--- src/rtl/jt7759_adpcm_mc.sv ---
// Multi-channel uPD7759-style ADPCM decoder: one shared decode datapath serves the channels round-robin.
// Define JT7759_MIX_EN to build the saturated mix output `sound`; without it `sound` stays 0.
module jt7759_adpcm_mc #(
    parameter  int CH = 2,
    parameter  int OW = 9,
    localparam int PW = (CH > 1) ? $clog2(CH) : 1
) (
    input  logic             rst,
    input  logic             clk,
    input  logic             cen,
    input  logic             cendec,
    input  logic [3:0]       din,
    input  logic [PW-1:0]    din_ch,
    input  logic             din_we,
    input  logic [CH-1:0]    clr,
    output logic [CH-1:0]    busy,
    output logic [CH-1:0]    muted,
    output logic [CH*OW-1:0] sound_ch,
    output logic [OW-1:0]    sound
);

    // Step magnitudes for nibble[2:0]; nibble[3] selects the negated half of each row.
    localparam logic [7:0] STEP_ROM [16][8] = '{
        '{8'd0, 8'd0,  8'd1,  8'd2,  8'd3,  8'd5,   8'd7,   8'd10 },
        '{8'd0, 8'd1,  8'd2,  8'd3,  8'd4,  8'd6,   8'd8,   8'd13 },
        '{8'd0, 8'd1,  8'd2,  8'd4,  8'd5,  8'd7,   8'd10,  8'd15 },
        '{8'd0, 8'd1,  8'd3,  8'd4,  8'd6,  8'd9,   8'd13,  8'd19 },
        '{8'd0, 8'd2,  8'd3,  8'd5,  8'd8,  8'd11,  8'd15,  8'd23 },
        '{8'd0, 8'd2,  8'd4,  8'd7,  8'd10, 8'd14,  8'd19,  8'd29 },
        '{8'd0, 8'd3,  8'd5,  8'd8,  8'd12, 8'd16,  8'd22,  8'd33 },
        '{8'd1, 8'd4,  8'd7,  8'd10, 8'd15, 8'd20,  8'd29,  8'd43 },
        '{8'd1, 8'd4,  8'd8,  8'd13, 8'd18, 8'd25,  8'd35,  8'd53 },
        '{8'd1, 8'd6,  8'd10, 8'd16, 8'd22, 8'd31,  8'd43,  8'd64 },
        '{8'd2, 8'd7,  8'd12, 8'd19, 8'd27, 8'd37,  8'd51,  8'd76 },
        '{8'd2, 8'd9,  8'd16, 8'd24, 8'd34, 8'd46,  8'd64,  8'd96 },
        '{8'd3, 8'd11, 8'd19, 8'd29, 8'd41, 8'd57,  8'd79,  8'd117},
        '{8'd4, 8'd13, 8'd24, 8'd36, 8'd50, 8'd69,  8'd96,  8'd143},
        '{8'd4, 8'd16, 8'd29, 8'd44, 8'd62, 8'd85,  8'd118, 8'd175},
        '{8'd6, 8'd20, 8'd36, 8'd54, 8'd76, 8'd106, 8'd147, 8'd222}
    };

    logic signed [8:0] sig [CH];
    logic        [3:0] st  [CH];
    logic        [3:0] nib [CH];
    logic     [CH-1:0] pend;
    logic     [PW-1:0] ptr;

    logic signed [8:0] cur_sig, next_sig;
    logic        [3:0] cur_st, cur_nib, next_st;
    logic        [7:0] mag;
    logic signed [9:0] delta, sum;
    logic signed [2:0] dst;
    logic signed [5:0] sst;

    assign busy = pend;

    always_comb begin
        cur_sig = '0;
        cur_st  = '0;
        cur_nib = '0;
        for (int i = 0; i < CH; i++) begin
            if (ptr == PW'(i)) begin
                cur_sig = sig[i];
                cur_st  = st[i];
                cur_nib = nib[i];
            end
        end
        mag   = STEP_ROM[cur_st][cur_nib[2:0]];
        delta = cur_nib[3] ? -$signed({2'b00, mag}) : $signed({2'b00, mag});
        sum   = 10'(cur_sig) + delta;
        if (sum > 10'sd255)
            next_sig = 9'sd255;
        else if (sum < -10'sd256)
            next_sig = -9'sd256;
        else
            next_sig = sum[8:0];
        case (cur_nib[2:0])
            3'd0, 3'd1: dst = -3'sd1;
            3'd2, 3'd3: dst = 3'sd0;
            3'd4:       dst = 3'sd1;
            3'd5, 3'd6: dst = 3'sd2;
            default:    dst = 3'sd3;
        endcase
        sst = $signed({2'b00, cur_st}) + 6'(dst);
        if (sst < 6'sd0)
            next_st = 4'd0;
        else if (sst > 6'sd15)
            next_st = 4'd15;
        else
            next_st = sst[3:0];
    end

    // Priority per channel: clear, then decode, then accepting a new nibble.
    always_ff @(posedge clk or posedge rst) begin
        if (rst) begin
            ptr   <= '0;
            pend  <= '0;
            muted <= '1;
            for (int i = 0; i < CH; i++) begin
                sig[i] <= '0;
                st[i]  <= '0;
                nib[i] <= '0;
            end
        end else begin
            if (cen)
                ptr <= (ptr == PW'(CH - 1)) ? '0 : ptr + 1'b1;
            for (int i = 0; i < CH; i++) begin
                if (clr[i]) begin
                    sig[i]   <= '0;
                    st[i]    <= '0;
                    pend[i]  <= 1'b0;
                    muted[i] <= 1'b1;
                end else if (cen && ptr == PW'(i) && pend[i]) begin
                    sig[i]   <= next_sig;
                    st[i]    <= next_st;
                    pend[i]  <= 1'b0;
                    muted[i] <= 1'b0;
                end else if (din_we && din_ch == PW'(i) && !pend[i]) begin
                    nib[i]  <= din;
                    pend[i] <= 1'b1;
                end
            end
        end
    end

    logic signed [OW-1:0] ld [CH];
    logic        [OW-1:0] mix;

    always_comb begin
        for (int i = 0; i < CH; i++)
            ld[i] = muted[i] ? '0 : (OW'(sig[i]) <<< (OW - 9));
    end

`ifdef JT7759_MIX_EN
    localparam int SW = OW + 4;
    localparam logic signed [SW-1:0] SMAX = {{(SW-OW+1){1'b0}}, {(OW-1){1'b1}}};
    localparam logic signed [SW-1:0] SMIN = {{(SW-OW+1){1'b1}}, {(OW-1){1'b0}}};
    logic signed [SW-1:0] acc;

    always_comb begin
        acc = '0;
        for (int i = 0; i < CH; i++)
            acc = acc + SW'(ld[i]);
        if (acc > SMAX)
            mix = SMAX[OW-1:0];
        else if (acc < SMIN)
            mix = SMIN[OW-1:0];
        else
            mix = acc[OW-1:0];
    end
`else
    assign mix = '0;
`endif

    always_ff @(posedge clk or posedge rst) begin
        if (rst) begin
            sound_ch <= '0;
            sound    <= '0;
        end else if (cendec) begin
            for (int i = 0; i < CH; i++)
                sound_ch[i*OW +: OW] <= ld[i];
            sound <= mix;
        end
    end

endmodule

--- config.mk ---
export PLATFORM = ihp-sg13g2
export DESIGN_NAME = jt7759_adpcm_mc
export DESIGN_NICKNAME = d
export VERILOG_FILES = /design/src/rtl/jt7759_adpcm_mc.sv
export SDC_FILE = /design/constraint.sdc
export NUM_CORES = 1
export LEC_CHECK = 0
export BUFFER_PORTS_ARGS = -buffer_cell sg13g2_buf_2
export CAP_MARGIN = 20
export CELL_PAD_IN_SITES_DETAIL_PLACEMENT = 0
export CELL_PAD_IN_SITES_GLOBAL_PLACEMENT = 1
export CORE_UTILIZATION = 40
export CTS_CLUSTER_DIAMETER = 60
export DETAILED_ROUTE_END_ITERATION = 8
export GPL_TIMING_DRIVEN = 0
export PLACE_DENSITY = 0.76
export RECOVER_POWER = 100
export SLEW_MARGIN = 20
export SYNTH_ARGS = -nofsm -noshare
export SYNTH_HDL_FRONTEND = slang
export SYNTH_SLANG_ARGS = --single-unit
--- constraint.sdc ---
create_clock -name clk -period 3.03 [get_ports clk]
set_input_delay 0.303 -clock clk [delete_from_list [all_inputs] [get_ports clk]]
set_output_delay 0.303 -clock clk [all_outputs]
set_load 0.01 [all_outputs]
# Yosys cells after proc, flatten, opt, wreduce, memory -nomap -nowiden
# Memory sizes are Yosys's and may differ from the RTL's.
# Cells that the tools add are included.
# word_totals
regBits,57
rom_bits,1024
inputBits,12
word_cells,92
n_memories,1
# memory_table
name,depth,word_bits,read_ports,rd_ports_with_merged_regs,write_ports,line_no,source
(no name shown),16,64,1,0,0,68,mag = STEP_ROM[cur_st][cur_nib[2:0]];
# op_classes
add_sub_neg,4
order_cmp,6
eq_ne,6
mux,35
n_bitwise,8
reduce_logical,20
# ops
op,n
$mux W64,2
$mux W9,9
$mux W4,8
$bmux W8 S3,1
$mux W8,2
$pmux W3 S4,1
$mux W1,11
$add A9 B10 Y10,1
$gt A10 B9 Y1 const B,1
$lt A10 B9 Y1 const B,1
$mux W10,1
$neg A8 Y10,1
$eq A3 B3 Y1 const B,3
$logic_and A1 B1 Y1,8
$add A5 B3 Y6,1
$eq A3 B2 Y1 const B,2
$gt A6 B5 Y1 const B,1
$lt A6 B1 Y1 const B,1
$not A1 Y1,6
$reduce_and A3 Y1,2
$reduce_bool A3 Y1,2
$reduce_or A2 Y1,3
$ge A5 B5 Y1 const B,1
$not A4 Y5,1
7 further kinds,9

# Logic depth before layout (Yosys ltp)
# depth
ltp_word,16
depth_mapped,22

# Worst setup path before layout
# OpenSTA, ideal clock, no wires.
# synth_path
kind,register to register
startpoint,register ptr
endpoint,register sig[7] in the netlist's numbering
setup_time_ps,127
arrival_time_ps,2441
t_required_ps,2903
slack_ps,463
stages_incl_launch_ff,19
synth_period_minus_slack_ps,2567
cell_sequence,dfrbpq_1 > buf_16 > mux2_2 > buf_8 > nor2b_2 > a21oi_2 > nand4_1 > nor4_2 > nor2_2 > nor4_2 > a21o_2 > a22oi_1 > nor4_2 > a221oi_1 > buf_4 > a21oi_2 > nand3_1 > buf_4 > o21ai_1
# synth_between
elab_chain_len,16
elab_cells_between_ends,23
classes_between,add/sub (2); order compare (2); mux (13); bitwise (2); reduce/logical (3); memory (1)
# synth_rtl
element,line_no,source
from (decl),46,logic [PW-1:0] ptr;
from (signal assigned),106,ptr <= (ptr == PW'(CH - 1)) ? '0 : ptr + 1'b1;
$mux W4,62,if (ptr == PW'(i)) begin
$not A4 Y5 (implied by the code),68,
$mem_v2 Z16 W64,-,
$mux W64 (implied by the code) (2 in series),68,
$bmux W8 S3,68,
$mux W8 (implied by the code) (2 in series),68,
$neg A8 Y10,69,"delta = cur_nib[3] ? -$signed({2'b00, mag}) : $signed({2'b00, mag});"
$mux W10,69,
$add A9 B10 Y10,70,sum = 10'(cur_sig) + delta;
$lt A10 B9 Y1,73,else if (sum < -10'sd256)
$mux W9,73,
$mux W9,71,if (sum > 10'sd255)
$mux W9,113,end else if (cen && ptr == PW'(i) && pend[i]) begin
$mux W9,108,if (clr[i]) begin
"to (signal, indexed assignment)",114,sig[i] <= next_sig;
to (decl),42,logic signed [8:0] sig [CH];
# Parallel ways exist; a longest one is shown, timed or not. The select of a mux whose other input is x is not followed.
# A chain may end at the register's enable or synchronous reset.

# Worst setup path in the final report
# layout_path
startpoint,register ptr
endpoint,register sig[6] in the netlist's numbering
# The elaborated chain is that of the path after synthesis.

==> impl_metrics.toml <==
[floorplanning]
die_height_um = 189
core_area_um2 = 23200
fp.dieW_um = 189
rows = 40
dieArea_um2 = 35600
well_tap_count = 0
pin_count = 43
initial_core_util = 0.409

[grt]
grt_antenna_before_repair = 0
grt_max_degree = 17
grt_pass1_vias = 5803
gr-total-overflow = 0
grt_first_pass_wirelength_um = 39900
grt_util_all_layers = 0.0961

[hold_path]
hp-start = "clr[1]"
min_path_type = "input port to register"

[clock_network]
cts_inserted_buffers = 17
htreeDepth = 4
clkLatencyLatePin_ns = 0.29
cts_tree = "done"
clock_tree.buffer_depth = 2
clk_pin_slew_worst_paths_ns = 0.03
cts_num_sinks = 57
cts-root-buf = "buf_8"

[sta]
tightest_slew_ns = 0.337
fin_tns_setup_ns = -0.00236
drv_fanout = 1
fin_crit_sh = 1.00
relSlewSlack = 0.866
rsz0062_at_grt = "yes"
fmax_mhz = 330
finClkSkew_ns = 0.00480
slew_violations = 0
setup_slack_ns = -0.00236
final-hold-violation-count = 0
fin_crit_ns = 3.03
setup_viol = 1

[synth]
yosysWarnings = 1
synth_cell_type_count = 40
ys.flop_type = "dfrbpq_1"
ys_ff_latch = 57
synth_cells = 717
ys_seq_area_frac = 0.295
syn_area_um2 = 9460
syn_avg_cell_area_um2 = 13.2

[power_and_ir_drop]
p_leak_nw = 768
finalPower_mw = 4.74
ir_drop_uv = 3540
cellPowerDensity_nw_per_um2 = 383

[finish]
layout_commonest_cell = "buf_1"
layout_common_cells = "buf_1, o21ai_1, dfrbpq_1"
syn2layout_area_growth_pct = 31.0
drive_gt1_frac = 0.175
diodes = 0
finalNetCount = 923

[drt]
ant_nets = 0
drtIter0Drc = 677
routed_wl_um = 26700
wl_per_cell_um = 29.2
drc = 0
vias = 6280
vias_per_cell = 6.86
drt_pass1_iterations = 4

[setup_path]
crit_required_ns = 3.19
r2r-start = "ptr$_DFFE_PP0P_"
critical-path-max-stage-delay_ns = 0.23
crit_path_max_fanout = 8
start_kind = "register"
startpoint = "ptr$_DFFE_PP0P_"
path_common_cell = "a21oi_2"
cp-end-kind = "register"
critPathSlowestCell = "a221oi_1"
crit_type = "register to register"
cp.arrival_ns = 3.20

[status]
violations = "max-fanout violations, negative setup slack"
status = "finished, violations left"

[place]
gp_congestion = 0.551
hpwl_um = 19900
port_buffers = 30

[run]
cap_violations = 0
stage by stage:
stage | area [um^2] | worst slack (ns) | hold WS (ns) | util | cells
final | 12400 | -0.00236 | 0.180 | 0.535 | 916
after global routing | 12400 | -0.183 | 0.174 | 0.535 | 916
after global placement | 9790 | -0.158 | 0.278 | 0.423 | 755
after detailed placement | 10200 | -0.816 | 0.284 | 0.440 | 809
after floorplan | 9520 | 0.463 | 0.272 | - | 725
after CTS | 11600 | 0.000693 | 0.178 | 0.502 | 876
worst max-delay path, delay by kind of cell (launching register included):
| kind | cells | cell delay, ns |
|---|---|---|
| AND/OR/NAND/NOR | 2 | 0.21 |
| flip-flops | 1 | 0.19 |
| buffers and inverters | 12 | 1.16 |
| multiplexers | 1 | 0.22 |
| AO/OA/AOI/OAI | 10 | 1.12 |
power breakdown:
part | internal, mW | switching [mW]
Clock | 0.794 | 0.286
Sequential | 1.10 | 0.0350
Combinational | 1.20 | 1.33
state kept, by name, summed over array words and instances (netlist names):
signal	flops
muted	2
sound_ch	18
nib	8
busy	2
sig	18
ptr	1
st	8
cell usage after synthesis (21+ instances only):
| cell type | number | area share |
|---|---|---|
| nor3_1 | 21 | 0.020 |
| xnor2_1 | 21 | 0.032 |
| a221oi_1 | 23 | 0.035 |
| buf_1 | 42 | 0.032 |
| nor2b_1 | 21 | 0.020 |
| nor2_1 | 66 | 0.051 |
| inv_1 | 32 | 0.018 |
| a21oi_1 | 54 | 0.052 |
| o21ai_1 | 79 | 0.076 |
| and2_1 | 22 | 0.021 |
| a22oi_1 | 27 | 0.031 |
| nand2_1 | 45 | 0.035 |
| nand3_1 | 33 | 0.032 |
| nand2b_1 | 26 | 0.025 |
| mux2_1 | 28 | 0.054 |
| dfrbpq_1 | 57 | 0.30 |
kinds of logic (layout without fill, tap and decap cells):
logic type / after synthesis / in the layout / synth area share
AND/OR/NAND/NOR: 293 / 293 / 0.279
AO/OA/AOI/OAI: 201 / 201 / 0.219
buffers and inverters: 110 / 301 / 0.110
flip-flops: 57 / 57 / 0.295
multiplexers: 30 / 30 / 0.0579
XOR/XNOR: 25 / 25 / 0.0384
other: 1 / 9 / 0.000767
final cells by class:
type | instances | area (um^2)
plain buffers | 74 | 1000
clock buffers | 17 | 749
clock inverters | 7 | 38.1
fillers | 1309 | 10800
inverters | 33 | 192
multi-input cells | 549 | 5760
flip-flops and latches | 57 | 2790
tie cells | 9 | 65.3
repair buffers | 170 | 1790
layer usage:
layer / part of all wire / global-route usage / vias to the layer above / routed length (um)
Metal3: 0.43 / 0.145 / 402 / 11400
Metal4: 0.099 / 0.00751 / 20 / 2640
Metal5: 0.0024 / 0 / - / 65
Metal2: 0.47 / 0.243 / 2927 / 12600
Metal1: - / - / 2931 / -
final timing paths:
kind	to	slack (ns)	cells past startpoint
max	sig[6]$_DFFE_PP0P_	-0.002	25
min	muted[1]$_DFFE_PP1P_	0.18	2
max reg2reg	sig[6]$_DFFE_PP0P_	-0.002	25
min reg2reg	sound_ch[6]$_DFFE_PP0P_	0.28	2
max in group asynchronous	sig[7]$_DFFE_PP0P_	2.07	5
min in group asynchronous	sound_ch[8]$_DFFE_PP0P_	0.42	3
what timing repair did:
item / 4_1_cts / 5_1_grt
pin swaps: 27 / 43
hold buffers: 0 / 0
setup buffers: 43 / 44
endpoints found under the setup margin: 18 / 18
gates resized for setup: 79 / 65
(Power assumes the default switching activity.)
